$ cat config.mk
export PLATFORM = asap7
export DESIGN_NAME = udma_cpi_frame_sched
export DESIGN_NICKNAME = d
export VERILOG_FILES = /design/src/rtl/udma_cpi_frame_sched.sv
export SDC_FILE = /design/constraint.sdc
export NUM_CORES = 1
export LEC_CHECK = 0
export BUFFER_PORTS_ARGS = -buffer_cell BUFx2_ASAP7_75t_R
export CAP_MARGIN = 20
export CORE_ASPECT_RATIO = 1.25
export CORE_MARGIN = 2.5
export CORE_UTILIZATION = 40
export CORNER = TC
export DETAILED_ROUTE_END_ITERATION = 7
export PLACE_DENSITY = 0.65
export SLEW_MARGIN = 20
export SYNTH_ARGS = -nofsm -noshare
export SYNTH_HDL_FRONTEND = slang
export SYNTH_SLANG_ARGS = --single-unit
$ cat constraint.sdc
# times in ps, capacitances in fF
create_clock -name clk_i -period 350 [get_ports clk_i]
set_input_delay 17.5 -clock clk_i [delete_from_list [all_inputs] [get_ports clk_i]]
set_output_delay 17.5 -clock clk_i [all_outputs]
set_load 1 [all_outputs]
$ cat src/rtl/udma_cpi_frame_sched.sv
// Ping-pong CPI frame scheduler: arms the RX channel on alternating buffers and gates capture on vsync.
// One-cycle registered response to every event; a frame with no free buffer is dropped and flagged.
module udma_cpi_frame_sched #(
  parameter int L2_AWIDTH_NOAL = 19,
  parameter int TRANS_SIZE     = 20
) (
  input  logic                      clk_i,
  input  logic                      rstn_i,
  input  logic                      start_i,
  input  logic                      stop_i,
  input  logic [L2_AWIDTH_NOAL-1:0] cfg_buf0_addr_i,
  input  logic [L2_AWIDTH_NOAL-1:0] cfg_buf1_addr_i,
  input  logic [TRANS_SIZE-1:0]     cfg_frame_size_i,
  input  logic [7:0]                cfg_nframes_i,
  input  logic                      buf_release_i,
  input  logic                      buf_release_idx_i,
  input  logic                      vsync_i,
  input  logic                      ch_rx_en_i,
  output logic [L2_AWIDTH_NOAL-1:0] cfg_rx_startaddr_o,
  output logic [TRANS_SIZE-1:0]     cfg_rx_size_o,
  output logic                      cfg_rx_en_o,
  output logic                      cfg_rx_clr_o,
  output logic                      cam_en_o,
  output logic                      frame_done_o,
  output logic                      frame_idx_o,
  output logic                      short_frame_o,
  output logic                      overrun_o,
  output logic                      busy_o,
  output logic [7:0]                frame_cnt_o
);

  typedef enum logic [2:0] {IDLE, ARM, WAIT_EN, WAIT_SOF, CAPTURE, SKIP} state_t;

  state_t     state;
  logic [1:0] buf_free;
  logic       next_buf;
  logic       vsync_q;
  logic       rx_en_q;
  logic [7:0] nframes_q;

  logic       vsync_rise;
  logic       rx_fall;
  logic [7:0] cnt_inc;

  assign vsync_rise = vsync_i & ~vsync_q;
  assign rx_fall    = rx_en_q & ~ch_rx_en_i;
  assign cnt_inc    = frame_cnt_o + 8'd1;

  always_ff @(posedge clk_i or negedge rstn_i) begin
    if (!rstn_i) begin
      state              <= IDLE;
      buf_free           <= 2'b11;
      next_buf           <= 1'b0;
      vsync_q            <= 1'b0;
      rx_en_q            <= 1'b0;
      nframes_q          <= '0;
      cfg_rx_startaddr_o <= '0;
      cfg_rx_size_o      <= '0;
      cfg_rx_en_o        <= 1'b0;
      cfg_rx_clr_o       <= 1'b0;
      cam_en_o           <= 1'b0;
      frame_done_o       <= 1'b0;
      frame_idx_o        <= 1'b0;
      short_frame_o      <= 1'b0;
      overrun_o          <= 1'b0;
      busy_o             <= 1'b0;
      frame_cnt_o        <= '0;
    end else begin
      vsync_q       <= vsync_i;
      rx_en_q       <= ch_rx_en_i;
      cfg_rx_en_o   <= 1'b0;
      cfg_rx_clr_o  <= 1'b0;
      frame_done_o  <= 1'b0;
      short_frame_o <= 1'b0;
      overrun_o     <= 1'b0;

      if (buf_release_i && state != IDLE) buf_free[buf_release_idx_i] <= 1'b1;

      if (stop_i) begin
        // Only a programmed channel needs to be cleared on abort
        cam_en_o <= 1'b0;
        busy_o   <= 1'b0;
        state    <= IDLE;
        if (state == WAIT_EN || state == WAIT_SOF || state == CAPTURE) cfg_rx_clr_o <= 1'b1;
      end else begin
        case (state)
          IDLE: if (start_i) begin
            buf_free    <= 2'b11;
            next_buf    <= 1'b0;
            frame_cnt_o <= '0;
            busy_o      <= 1'b1;
            state       <= ARM;
          end
          ARM: if (!ch_rx_en_i) begin
            if (buf_free[next_buf]) begin
              cfg_rx_startaddr_o <= next_buf ? cfg_buf1_addr_i : cfg_buf0_addr_i;
              cfg_rx_size_o      <= cfg_frame_size_i;
              nframes_q          <= cfg_nframes_i;
              cfg_rx_en_o        <= 1'b1;
              state              <= WAIT_EN;
            end else begin
              state <= SKIP;
            end
          end
          WAIT_EN: if (ch_rx_en_i) state <= WAIT_SOF;
          WAIT_SOF: if (vsync_rise) begin
            cam_en_o <= 1'b1;
            state    <= CAPTURE;
          end
          CAPTURE: begin
            // Completion wins over a coincident vsync edge
            if (rx_fall) begin
              cam_en_o           <= 1'b0;
              frame_done_o       <= 1'b1;
              frame_idx_o        <= next_buf;
              buf_free[next_buf] <= 1'b0;
              next_buf           <= ~next_buf;
              frame_cnt_o        <= cnt_inc;
              if (nframes_q != 8'd0 && cnt_inc == nframes_q) begin
                busy_o <= 1'b0;
                state  <= IDLE;
              end else begin
                state <= ARM;
              end
            end else if (vsync_rise && ch_rx_en_i) begin
              cam_en_o      <= 1'b0;
              cfg_rx_clr_o  <= 1'b1;
              short_frame_o <= 1'b1;
              state         <= ARM;
            end
          end
          SKIP: if (vsync_rise) begin
            overrun_o <= 1'b1;
            state     <= ARM;
          end
          default: state <= IDLE;
        endcase
      end
    end
  end

endmodule

==> flow_summary.rst, run 1 <==
.. list-table::
   :header-rows: 1

   * - Metric
     - Value
   * - Post-Syn Area
     - between 50 and 60 um2
   * - Top cell type by total area after synthesis
     - DFFASRHQNx1
   * - Clock slew at reported path FFs
     - approximately 24 ps
   * - Remaining number of nets flagged by the antenna check after routing
     - 0
   * - Count of state elements after synthesis
     - 71
   * - Chip width
     - between 15 and 20 um
   * - Final TNS setup
     - 0 ps
   * - Number of placed I/O pins
     - between 100 and 150
   * - Required time of the critical path
     - ~400 ps
   * - Area added between synthesis and finish
     - 39.4%
   * - Initial Utilization
     - approximately two fifths
   * - Buffers & Inverters on Critical Path
     - 2
   * - Post-CTS Setup Repair Bufs
     - 0
   * - Yosys top cell area share
     - between 40% and 50%
   * - Total of warnings raised by yosys
     - 1
   * - Total inserted antenna cells
     - 0
   * - # port buffers
     - about 130
   * - Critical Path Sink Type
     - flop
   * - Final-report hold violation count
     - 0
   * - Hold crit path type
     - input pin to flop
   * - Asr flop ratio synth
     - 100%
   * - Total routed wirelength
     - about 1.4 mm
   * - Critical-path cell with the highest stage delay
     - DFFASRHQNx1
   * - Number of buffers inserted during clock tree synthesis
     - 9
   * - Die Area
     - 285 um2
   * - Global router's overall resource usage
     - under 10%
   * - Die Y
     - 18.2 um
   * - Net count, final
     - 772
   * - Hold buffers post-CTS
     - 84
   * - Proportion of synthesized chip area in sequential cells
     - a little under half
   * - List of most frequent post-synthesis cells
     - 71 x DFFASRHQNx1, 70 x INVx1, 64 x AO21x1
   * - Clock tree from TritonCTS
     - done
   * - Maximum count of clock buffers along a single path
     - 2
   * - Critical path arrival
     - around 360 ps
   * - Final setup violation count
     - 0
   * - Library cell with the highest instance count after synthesis
     - DFFASRHQNx1
   * - Leakage power
     - 0.0560 uW
   * - Gr ovfl total
     - 0
   * - Synth unique cells
     - 32
   * - Max-slew violation count
     - 0
   * - Gate count of the mapped netlist
     - 416
   * - Cells after DPL
     - roughly 700
   * - Leading register cell type out of synthesis
     - DFFASRHQNx1
   * - Maximum VDD drop
     - ~0.0047 V
   * - Drt first-iter violations
     - approximately 130
   * - Clk root buf
     - BUFx4
   * - Transition time at the pin with the least slew margin
     - approximately 150 ps
   * - HPWL Detailed
     - 1.10 mm
   * - Clock skew after layout
     - a little under 4 ps
   * - Num rows
     - 48
   * - Core area
     - 136 um2
   * - Largest stage delay on the critical path
     - approximately 89 ps
   * - Power per Cell Area
     - roughly 14000 mW/mm2
   * - Number of H-tree branching levels
     - 3
   * - Largest delay share family, worst path
     - simple AND/OR/NAND/NOR gates
   * - Critical Setup Path Class
     - flop to flop
   * - Worst relative slew slack
     - around 55%
   * - Final Cycle Share
     - 88.4%
   * - Total iterations of the first detailed-routing run
     - 4
   * - Pin count of the biggest net entering global routing
     - 39
   * - Clock Sinks
     - 71
   * - DR WL/cell
     - around 1.8 um
   * - Number of gates resized after CTS
     - 0
   * - Final Instance Count excl. Fillers
     - 798
   * - Maximum frequency from static timing analysis
     - roughly 3200 MHz
   * - Startpoint Class
     - flop
   * - Average via count per standard cell
     - around 5.7
   * - Global-route wire length before repair
     - between 2 and 2.5 mm
   * - Largest cells by area after synthesis
     - DFFASRHQNx1 48%, AO21x1 10%, AND2x2 7.3%
   * - Global placer's final weighted congestion
     - 0.544
   * - Avg Cell Area, Syn
     - roughly 0.13 um2
   * - Vias in the first global route
     - roughly 4500
   * - Ordered list of cells on the worst path
     - INVx3 -> OR4x1 -> OR3x1 -> BUFx6f -> NAND2x1 -> OA21x2
   * - Setup repair after global routing missed its margin
     - no
   * - Vias post-DR
     - around 4500
   * - CP Max Fanout
     - 38
   * - Post-route DRC
     - 0
   * - Fraction of layout instances using a drive strength above 1
     - roughly 48%
   * - Clk Latency, worst-skew pair
     - approximately 62 ps
   * - Max-Cap Viols
     - 0
   * - Total chip power
     - about 1100 uW
   * - Min cycle time layout
     - 309 ps
   * - Result of the run
     - complete, no violations
==> flip-flops by register name (all words and copies together), names as in the netlist <==
register and cells:
frame_cnt_o 8, cam_en_o 1, busy_o 1, nframes_q 8
cfg_rx_clr_o 1, next_buf 1, overrun_o 1, rx_en_q 1
frame_done_o 1, short_frame_o 1, cfg_rx_startaddr_o 19, cfg_rx_size_o 20
state 3, cfg_rx_en_o 1, buf_free 2, frame_idx_o 1
vsync_q 1
==> cell type report <==
class,count,area [um2]
fillers,756,58.2
flip-flops and latches,71,26.9
multi-input cells,247,23.8
repair buffers,225,16.7
inverters,73,3.25
tie cells,71,3.11
well taps,96,2.80
clock buffers,11,1.30
clock inverters,4,0.350
==> final timing paths <==
path | cells after the start | startpoint | slack [ps] | end
max | 6 | state[1] | 41 | cfg_rx_startaddr_o[2]
min | 3 | ch_rx_en_i | 3 | short_frame_o
max reg2reg | 6 | state[1] | 41 | cfg_rx_startaddr_o[2]
min reg2reg | 1 | busy_o | 57 | busy_o
max in group asynchronous | 4 | rstn_i | 253 | cfg_rx_size_o[2]
min in group asynchronous | 3 | rstn_i | 5 | next_buf
==> stage by stage <==
stage	instance area [um2]	setup WS (ps)	hold WS, ps	utilization [%]
after floorplan	59.2	55.6	-9.17	-
after global placement	70.5	49.3	24.3	51.7
after detailed placement	70.5	47.8	24.4	51.7
after CTS	78.3	42.9	0.923	57.4
after global routing	78.3	31.3	0.842	57.4
final	78.3	40.6	3.20	57.4
==> placed cells by master (no fill, tap or decap), types with 2 or more instances in the layout <==
master / synthesis / routed
AO21x2: 2 / 2
OR5x1: 2 / 2
OR2x2: 6 / 6
OA21x2: 28 / 28
AO22x1: 2 / 2
AND3x1: 12 / 12
OR3x1: 10 / 10
OA211x2: 3 / 3
INVx2: 2 / 2
NOR2x1: 12 / 12
OAI21x1: 8 / 8
INVx1: 70 / 70
BUFx3: 4 / 11
BUFx6f: 4 / 2
AOI211x1: 2 / 2
AND4x1: 3 / 3
AO21x1: 64 / 64
NAND2x1: 24 / 24
INVx3: 1 / 2
AND2x2: 47 / 47
INVx4: 0 / 2
DFFASRHQNx1: 71 / 71
AO32x1: 4 / 4
XNOR2x2: 8 / 8
OR4x1: 4 / 4
BUFx2: 16 / 212
TIEHIx1: 1 / 71
BUFx4: 0 / 9
==> routing by layer <==
layer / routed length, um / global-route usage (%) / vias to the layer above
M2: 537 / 12.5 / 2355
M3: 657 / 11.6 / 287
M4: 187 / 3.67 / 66
M1: - / - / 1820
M5: 63 / 2.08 / 0
M7: 0 / 0 / -
M6: 0 / 0 / 0
==> power breakdown <==
group | total, uW | leakage, uW | internal (uW) | switching, uW
Sequential | 417 | 0.0121 | 346 | 70.7
Combinational | 553 | 0.0419 | 319 | 233
Clock | 161 | 0.00203 | 73.2 | 87.3
==> worst register-to-register path: cells and delay by family, from the launching register on <==
kind	cells	stage delay (ps)
flops	1	89
compound gates	1	24
buf+inv	2	60
simple gates	3	121
==> cells by family after synthesis <==
family          synth area share (%)
simple gates                    19.5
compound gates                  20.1
buf+inv                         9.53
flops                           47.9
xor+xnor                        2.88
other cells                   0.0779
Note: power is estimated with default switching activity, not from simulation.
==> run 2, diff against run 1 <==
--- a/config.mk
+++ b/config.mk
@@ -12,6 +12,7 @@
 export CORE_UTILIZATION = 40
 export CORNER = TC
 export DETAILED_ROUTE_END_ITERATION = 7
+export HOLD_SLACK_MARGIN = 10.0
 export PLACE_DENSITY = 0.65
 export SLEW_MARGIN = 20
 export SYNTH_ARGS = -nofsm -noshare
==> run 2 against run 1 <==
Net effect: cell count is 8.9% higher; maximum frequency fell by 3.9%; cell area up 6.6%; critical path depth rose by 1; largest cell class unchanged; first-iteration DRC count increased by 22%; wire length up 6.9%; sequential power about the same; largest power group unchanged; global-route usage is 0.37 points higher; clock power is essentially flat.
==> flow_summary.rst, run 2 (synthesis results as in run 1) <==
.. list-table::
   :header-rows: 1

   * - Metric
     - Value
   * - Maximum VDD drop
     - 0.00513 V (+8.3%)
   * - Initial Utilization
     - 41.1% (unchanged)
   * - Post-route DRC
     - 0 (unchanged)
   * - Final TNS setup
     - 0 ps (unchanged)
   * - Maximum frequency from static timing analysis
     - 3110 MHz (-3.9%)
   * - Core area
     - 136 um2 (unchanged)
   * - Clock tree from TritonCTS
     - done
   * - Detail Route M3 WL
     - 713 um (+8.5%)
   * - Required time of the critical path
     - 409 ps (+12 ps)
   * - Critical path arrival
     - 380 ps (+25 ps)
   * - Result of the run
     - complete, no violations
   * - Ordered list of cells on the worst path
     - INVx3 -> OR4x1 -> OR3x1 -> BUFx3 -> AND2x2 -> AO21x1 -> BUFx2
   * - Total routed wirelength
     - 1.54 mm (+6.9%)
   * - Critical-path cell with the highest stage delay
     - DFFASRHQNx1
   * - DR WL/cell
     - 1.78 um (-1.9%)
   * - Clk root buf
     - BUFx4
   * - Biggest register
     - cfg_rx_size_o
   * - Clock slew at reported path FFs
     - 23 ps (about the same)
   * - CP Max Fanout
     - 24 (-37%)
   * - Biggest regs
     - cfg_rx_size_o (20), cfg_rx_startaddr_o (19)
   * - Vias post-DR
     - 4912 (+8.5%)
   * - Clock Sinks
     - 71 (unchanged)
   * - Net count, final
     - 843 (+9.2%)
   * - Worst relative slew slack
     - 52.4% (-2.2 points)
   * - Final-report hold violation count
     - 0 (unchanged)
   * - Drt first-iter violations
     - 152 (+22%)
   * - Fraction of layout instances using a drive strength above 1
     - 52.9% (+4.8 points)
   * - Area taken by multi-input logic gates
     - 23.8 um2 (unchanged)
   * - Gr ovfl total
     - 0 (unchanged)
   * - Layout filler cell count
     - 744 (-1.6%)
   * - Final setup violation count
     - 0 (unchanged)
   * - Most frequent cells in the layout
     - 283 x BUFx2, 71 x DFFASRHQNx1, 71 x TIEHIx1
   * - Total chip power
     - 1210 uW (+6.7%)
   * - # port buffers
     - 128 (unchanged)
   * - Max-Cap Viols
     - 0 (unchanged)
   * - Global placer's final weighted congestion
     - 0.544 (unchanged)
   * - Critical Path Sink Type
     - flop
   * - Global router's overall resource usage
     - 6.44% (+0.37 points)
   * - Largest stage delay on the critical path
     - 88 ps (about the same)
   * - Total inserted antenna cells
     - 0 (unchanged)
   * - Min cycle time layout
     - 322 ps (+12.6 ps)
   * - Remaining number of nets flagged by the antenna check after routing
     - 0 (unchanged)
   * - Num rows
     - 48 (unchanged)
   * - Number of placed I/O pins
     - 129 (unchanged)
   * - Die Y
     - 18.2 um (unchanged)
   * - Final Cycle Share
     - 92.0% (+3.6 points)
   * - Leakage power
     - 0.0612 uW (+9.2%)
   * - Startpoint Class
     - flop
   * - Power per Cell Area
     - 14400 mW/mm2 (about the same)
   * - Maximum count of clock buffers along a single path
     - 2 (unchanged)
   * - HPWL Detailed
     - 1.10 mm (unchanged)
   * - Total iterations of the first detailed-routing run
     - 4 (unchanged)
   * - Most common cell after layout, fill and taps aside
     - BUFx2
   * - Number of H-tree branching levels
     - 3 (unchanged)
   * - Largest register FFs
     - 20 (unchanged)
   * - Global-route wire length before repair
     - 2.42 mm (+6.0%)
   * - Wl on M2
     - 567 um (+5.6%)
   * - Average via count per standard cell
     - 5.65 (-0.38%)
   * - Hold crit path type
     - input pin to asynchronous set/reset pin
   * - Max-slew violation count
     - 0 (unchanged)
   * - Chip width
     - 15.6 um (unchanged)
   * - Vias in the first global route
     - 4786 (+5.9%)
   * - Largest delay share family, worst path
     - simple AND/OR/NAND/NOR gates
   * - Area added between synthesis and finish
     - 48.6%
   * - Number of buffers inserted during clock tree synthesis
     - 9 (unchanged)
   * - Buffers & Inverters on Critical Path
     - 3 (+1)
   * - Clock skew after layout
     - 3.68 ps (-0.173 ps)
   * - Die Area
     - 285 um2 (unchanged)
   * - Pin count of the biggest net entering global routing
     - 39 (unchanged)
   * - Transition time at the pin with the least slew margin
     - 152 ps (+7.13 ps)
   * - Clk Latency, worst-skew pair
     - 63 ps (about the same)
   * - Sequential cell area
     - 26.9 um2 (unchanged)
   * - Critical Setup Path Class
     - flop to flop
   * - Setup repair after global routing missed its margin
     - no
   * - DR WL M4
     - 194 um (+3.7%)
==> run 2: changes by cell type in the layout (fill, tap and decap cells not counted) <==
cell | previous run | this run
BUFx2 | 212 | 283
==> run 2: power by group <==
part	total, uW	internal (uW)	switching, uW	leakage (uW)
combinational	627	374	254	0.0470
clock	161	73.2	88.0	0.00203
sequential	417	346	70.9	0.0121
total	1210	793	412	0.0612
==> run 2: repair_timing <==
item                      4_1_cts  5_1_grt
hold endpoints to repair       93        6
hold buffers                  144       11
setup buffers                   0        0
resized for setup               0        0
==> run 2: worst reg2reg max path, delay by kind of cell (launching register included) <==
kind,cells,stage delay [ps]
DFF,1,88
buffers and inverters,3,84
and+or+nand+nor,3,124
AOI/OAI and AO/OA,1,23
==> run 2: cell type report <==
class	count	area share [%]
tie cells	71	3.72
inverters	73	3.90
multi-input cells	247	28.6
repair buffers	296	26.2
clock inverters	4	0.419
flip-flops and latches	71	32.3
well taps	96	3.35
clock buffers	11	1.56
==> run 2: per-layer routing <==
| metal | global-route usage (%) | vias to the layer above | part of all wire, % |
|---|---|---|---|
| M5 | 2.16 | 0 | 4.4 |
| M2 | 13.1 | 2588 | 37 |
| M4 | 3.68 | 67 | 13 |
| M7 | 0 | - | 0 |
| M6 | 0 | 0 | 0 |
| M1 | - | 1962 | - |
| M3 | 12.6 | 295 | 46 |
==> run 2: path summary, 6_finish.rpt <==
check | start | to | slack (ps) | cells past startpoint
worst max-delay path | state[1] | cfg_rx_size_o[4] | 28 | 7
worst min-delay path | rstn_i | buf_free[0] | 14 | 5
worst max register to register | state[1] | cfg_rx_size_o[4] | 28 | 7
worst min register to register | busy_o | busy_o | 57 | 1
max in group asynchronous | rstn_i | cfg_rx_startaddr_o[3] | 266 | 5
min in group clk_i | stop_i | state[2] | 15 | 4
==> run 2: per-stage QoR <==
stage / cell area (um2) / hold slack, ps / cells / utilization (%) / setup slack, ps
2_1_floorplan: 59.2 / -9.17 / 486 / - / 55.6
3_3_place_gp: 70.5 / 24.3 / 699 / 51.7 / 49.3
3_5_place_dp: 70.5 / 24.4 / 699 / 51.7 / 47.8
4_1_cts: 82.6 / -6.13 / 858 / 60.6 / 35.5
5_1_grt: 83.4 / 13.6 / 869 / 61.1 / 24.9
6_report: 83.4 / 14.2 / 869 / 61.1 / 28.0
==> run 3, diff against run 2 <==
--- a/config.mk
+++ b/config.mk
@@ -6,14 +6,16 @@
 export NUM_CORES = 1
 export LEC_CHECK = 0
 export BUFFER_PORTS_ARGS = -buffer_cell BUFx2_ASAP7_75t_R
-export CAP_MARGIN = 20
+export CAP_MARGIN = 40
+export CELL_PAD_IN_SITES_DETAIL_PLACEMENT = 0
+export CELL_PAD_IN_SITES_GLOBAL_PLACEMENT = 1
 export CORE_ASPECT_RATIO = 1.25
 export CORE_MARGIN = 2.5
 export CORE_UTILIZATION = 40
 export CORNER = TC
 export DETAILED_ROUTE_END_ITERATION = 7
 export HOLD_SLACK_MARGIN = 10.0
-export PLACE_DENSITY = 0.65
+export PLACE_DENSITY_LB_ADDON = 0.1
 export SLEW_MARGIN = 20
 export SYNTH_ARGS = -nofsm -noshare
 export SYNTH_HDL_FRONTEND = slang
==> run 3 against run 2 <==
Net effect: first-iteration DRC count shrank 47%; worst setup slack worse by 2.6 ps; cell count shrank 1.0%; via count is 1.3% lower; count of clock-buffer cells in the layout increased by 3; combinational power barely moved; power rose by 1.1%; critical path depth is the same; global-route usage grew 0.13 points; sequential share of layout area increased by 0.19 points; sequential cell count unchanged; hold slack got worse by 2.4 ps.
==> flow_summary.rst, run 3 (synthesis results as in run 1) <==
.. list-table::
   :header-rows: 1

   * - Metric
     - Value
   * - Result of the run
     - complete, no violations
   * - Clock tree from TritonCTS
     - done
   * - Pin count of the biggest net entering global routing
     - 37 (-5.1%)
   * - Setup repair after global routing missed its margin
     - no
   * - Required time of the critical path
     - 408 ps (about the same)
   * - Num rows
     - 48 (unchanged)
   * - Chip width
     - 15.6 um (unchanged)
   * - Max-Cap Viols
     - 0 (unchanged)
   * - Maximum VDD drop
     - 0.00487 V (-5.2%)
   * - Initial Utilization
     - 41.1% (unchanged)
   * - Vias in the first global route
     - 4708 (-1.6%)
   * - Transition time at the pin with the least slew margin
     - 162 ps (+9.91 ps)
   * - Clk root buf
     - BUFx4
   * - Worst relative slew slack
     - 49.3% (-3.1 points)
   * - Final-report hold violation count
     - 0 (unchanged)
   * - Die Y
     - 18.2 um (unchanged)
   * - Global router's overall resource usage
     - 6.57% (+0.13 points)
   * - Min cycle time layout
     - 325 ps (+2.63 ps)
   * - Clk Latency, worst-skew pair
     - 62 ps (about the same)
   * - Wl on M2
     - 573 um (+1.1%)
   * - Maximum count of clock buffers along a single path
     - 2 (unchanged)
   * - Maximum frequency from static timing analysis
     - 3080 MHz (-0.81%)
   * - Total iterations of the first detailed-routing run
     - 4 (unchanged)
   * - HPWL Detailed
     - 1.11 mm (+0.63%)
   * - Part of the total power dissipated in sequential elements
     - 33.9% (-0.7 points)
   * - Critical Setup Path Class
     - flop to flop
   * - Power per Cell Area
     - 14700 mW/mm2 (+1.7%)
   * - DR WL/cell
     - 1.80 um (+1.2%)
   * - Clock slew at reported path FFs
     - 22 ps (about the same)
   * - Number of H-tree branching levels
     - 3 (unchanged)
   * - Number of gates resized after CTS
     - 0 (unchanged)
   * - Biggest register
     - cfg_rx_size_o
   * - Pint
     - 813 uW (+2.5%)
   * - Critical Path Sink Type
     - flop
   * - Switching power
     - 405 uW (-1.8%)
   * - Total inserted antenna cells
     - 0 (unchanged)
   * - Vias post-DR
     - 4848 (-1.3%)
   * - Final TNS setup
     - 0 ps (unchanged)
   * - Drt first-iter violations
     - 81 (-47%)
   * - CP Max Fanout
     - 21 (-13%)
   * - Average via count per standard cell
     - 5.64 (-0.27%)
   * - Global placer's final weighted congestion
     - 0.513 (-5.7%)
   * - Logic pwr share
     - 51.5% (-0.5 points)
   * - Layout filler cell count
     - 806 (+8.3%)
   * - Post-route DRC
     - 0 (unchanged)
   * - Die Area
     - 285 um2 (unchanged)
   * - Biggest regs
     - cfg_rx_size_o (20), cfg_rx_startaddr_o (19)
   * - Switching fraction of total power
     - 33.2% (-0.96 points)
   * - Hold buffers post-CTS
     - 144 (unchanged)
   * - Startpoint Class
     - flop
   * - Core area
     - 136 um2 (unchanged)
   * - Clock network fraction of total power
     - 14.6% (+1.2 points)
   * - Number of buffers inserted during clock tree synthesis
     - 9 (unchanged)
   * - Area added between synthesis and finish
     - 47.7%
   * - Final setup violation count
     - 0 (unchanged)
   * - Fraction of layout instances using a drive strength above 1
     - 52.4% (-0.55 points)
   * - Hold crit path type
     - input pin to flop
   * - DR WL M4
     - 143 um (-26%)
   * - Clock skew after layout
     - 3.97 ps (+0.290 ps)
   * - Largest register FFs
     - 20 (unchanged)
   * - Gr ovfl total
     - 0 (unchanged)
   * - Most frequent cells in the layout
     - 275 x BUFx2, 71 x DFFASRHQNx1, 71 x TIEHIx1
   * - Most common cell after layout, fill and taps aside
     - BUFx2
   * - Number of placed I/O pins
     - 129 (unchanged)
   * - # port buffers
     - 128 (unchanged)
   * - Max-slew violation count
     - 0 (unchanged)
   * - Net count, final
     - 834 (-1.1%)
   * - Total routed wirelength
     - 1.55 mm (+0.13%)
   * - Critical path arrival
     - 383 ps (+2 ps)
   * - Remaining number of nets flagged by the antenna check after routing
     - 0 (unchanged)
   * - Clock Sinks
     - 71 (unchanged)
   * - Final Cycle Share
     - 92.7% (+0.75 points)
   * - Post-CTS Setup Repair Bufs
     - 0 (unchanged)
   * - Leakage power
     - 0.0606 uW (-0.89%)
   * - Global-route wire length before repair
     - 2.44 mm (+1.2%)
   * - Worst hold slack after final layout
     - 11.8 ps (-2.42 ps)
   * - Detail Route M3 WL
     - 745 um (+4.5%)
==> run 3: per-layer routing <==
layer | vias to the layer above | track usage [%] | part of all wire (%)
M5 | 0 | 2.50 | 5.4
M6 | 0 | 0 | 0
M4 | 76 | 2.78 | 9.2
M7 | - | 0 | 0
M1 | 1944 | - | -
M2 | 2567 | 13.7 | 37
M3 | 261 | 13.0 | 48
==> run 3: cell type report <==
type	count	area (um2)	share of cell area (%)
Multi-Input combinational cell	247	23.8	28.7
Tie cell	71	3.11	3.74
Timing Repair Buffer	287	21.2	25.5
Sequential cell	71	26.9	32.4
Inverter	73	3.25	3.92
Tap cell	96	2.80	3.37
Clock inverter	1	0.0875	0.105
Clock buffer	14	1.78	2.14
==> run 3: path summary, 6_finish.rpt <==
path / from / to / slack [ps] / cells after the start
worst min-delay path: stop_i / state[2] / 12 / 4
worst max-delay path: state[1] / cfg_rx_size_o[1] / 25 / 7
min in group asynchronous: rstn_i / buf_free[1] / 19 / 5
max in group asynchronous: rstn_i / frame_cnt_o[0] / 256 / 5
worst max register to register: state[1] / cfg_rx_size_o[1] / 25 / 7
worst min register to register: busy_o / busy_o / 58 / 1
==> run 3: through the flow <==
| step | setup WS (ps) | cells | power (uW) | area [um2] | utilization [%] |
|---|---|---|---|---|---|
| after global routing | 18.4 | 860 | 1270 | 82.9 | 60.8 |
| after CTS | 30.1 | 858 | 1230 | 82.8 | 60.7 |
| after floorplan | 55.6 | 486 | 821 | 59.2 | - |
| after detailed placement | 38.0 | 699 | 967 | 70.4 | 51.6 |
| final | 25.4 | 860 | 1220 | 82.9 | 60.8 |
| after global placement | 39.9 | 699 | 964 | 70.4 | 51.6 |
==> run 3: worst max-delay path: stages, from the launching register on <==
cell and delay (ps):
DFFASRHQNx1 89, INVx3 25, OR4x1 41, OR3x1 43, BUFx3 43, AND2x2 32, AO21x1 21, BUFx2 18
==> run 3: power by group through the flow <==
stage / logic (uW) / registers [uW] / clock network [uW]
after floorplan: 414 / 407 / 0
after global placement: 545 / 419 / 0
after detailed placement: 547 / 420 / 0
after CTS: 632 / 414 / 181
after global routing: 666 / 419 / 189
final: 628 / 413 / 177
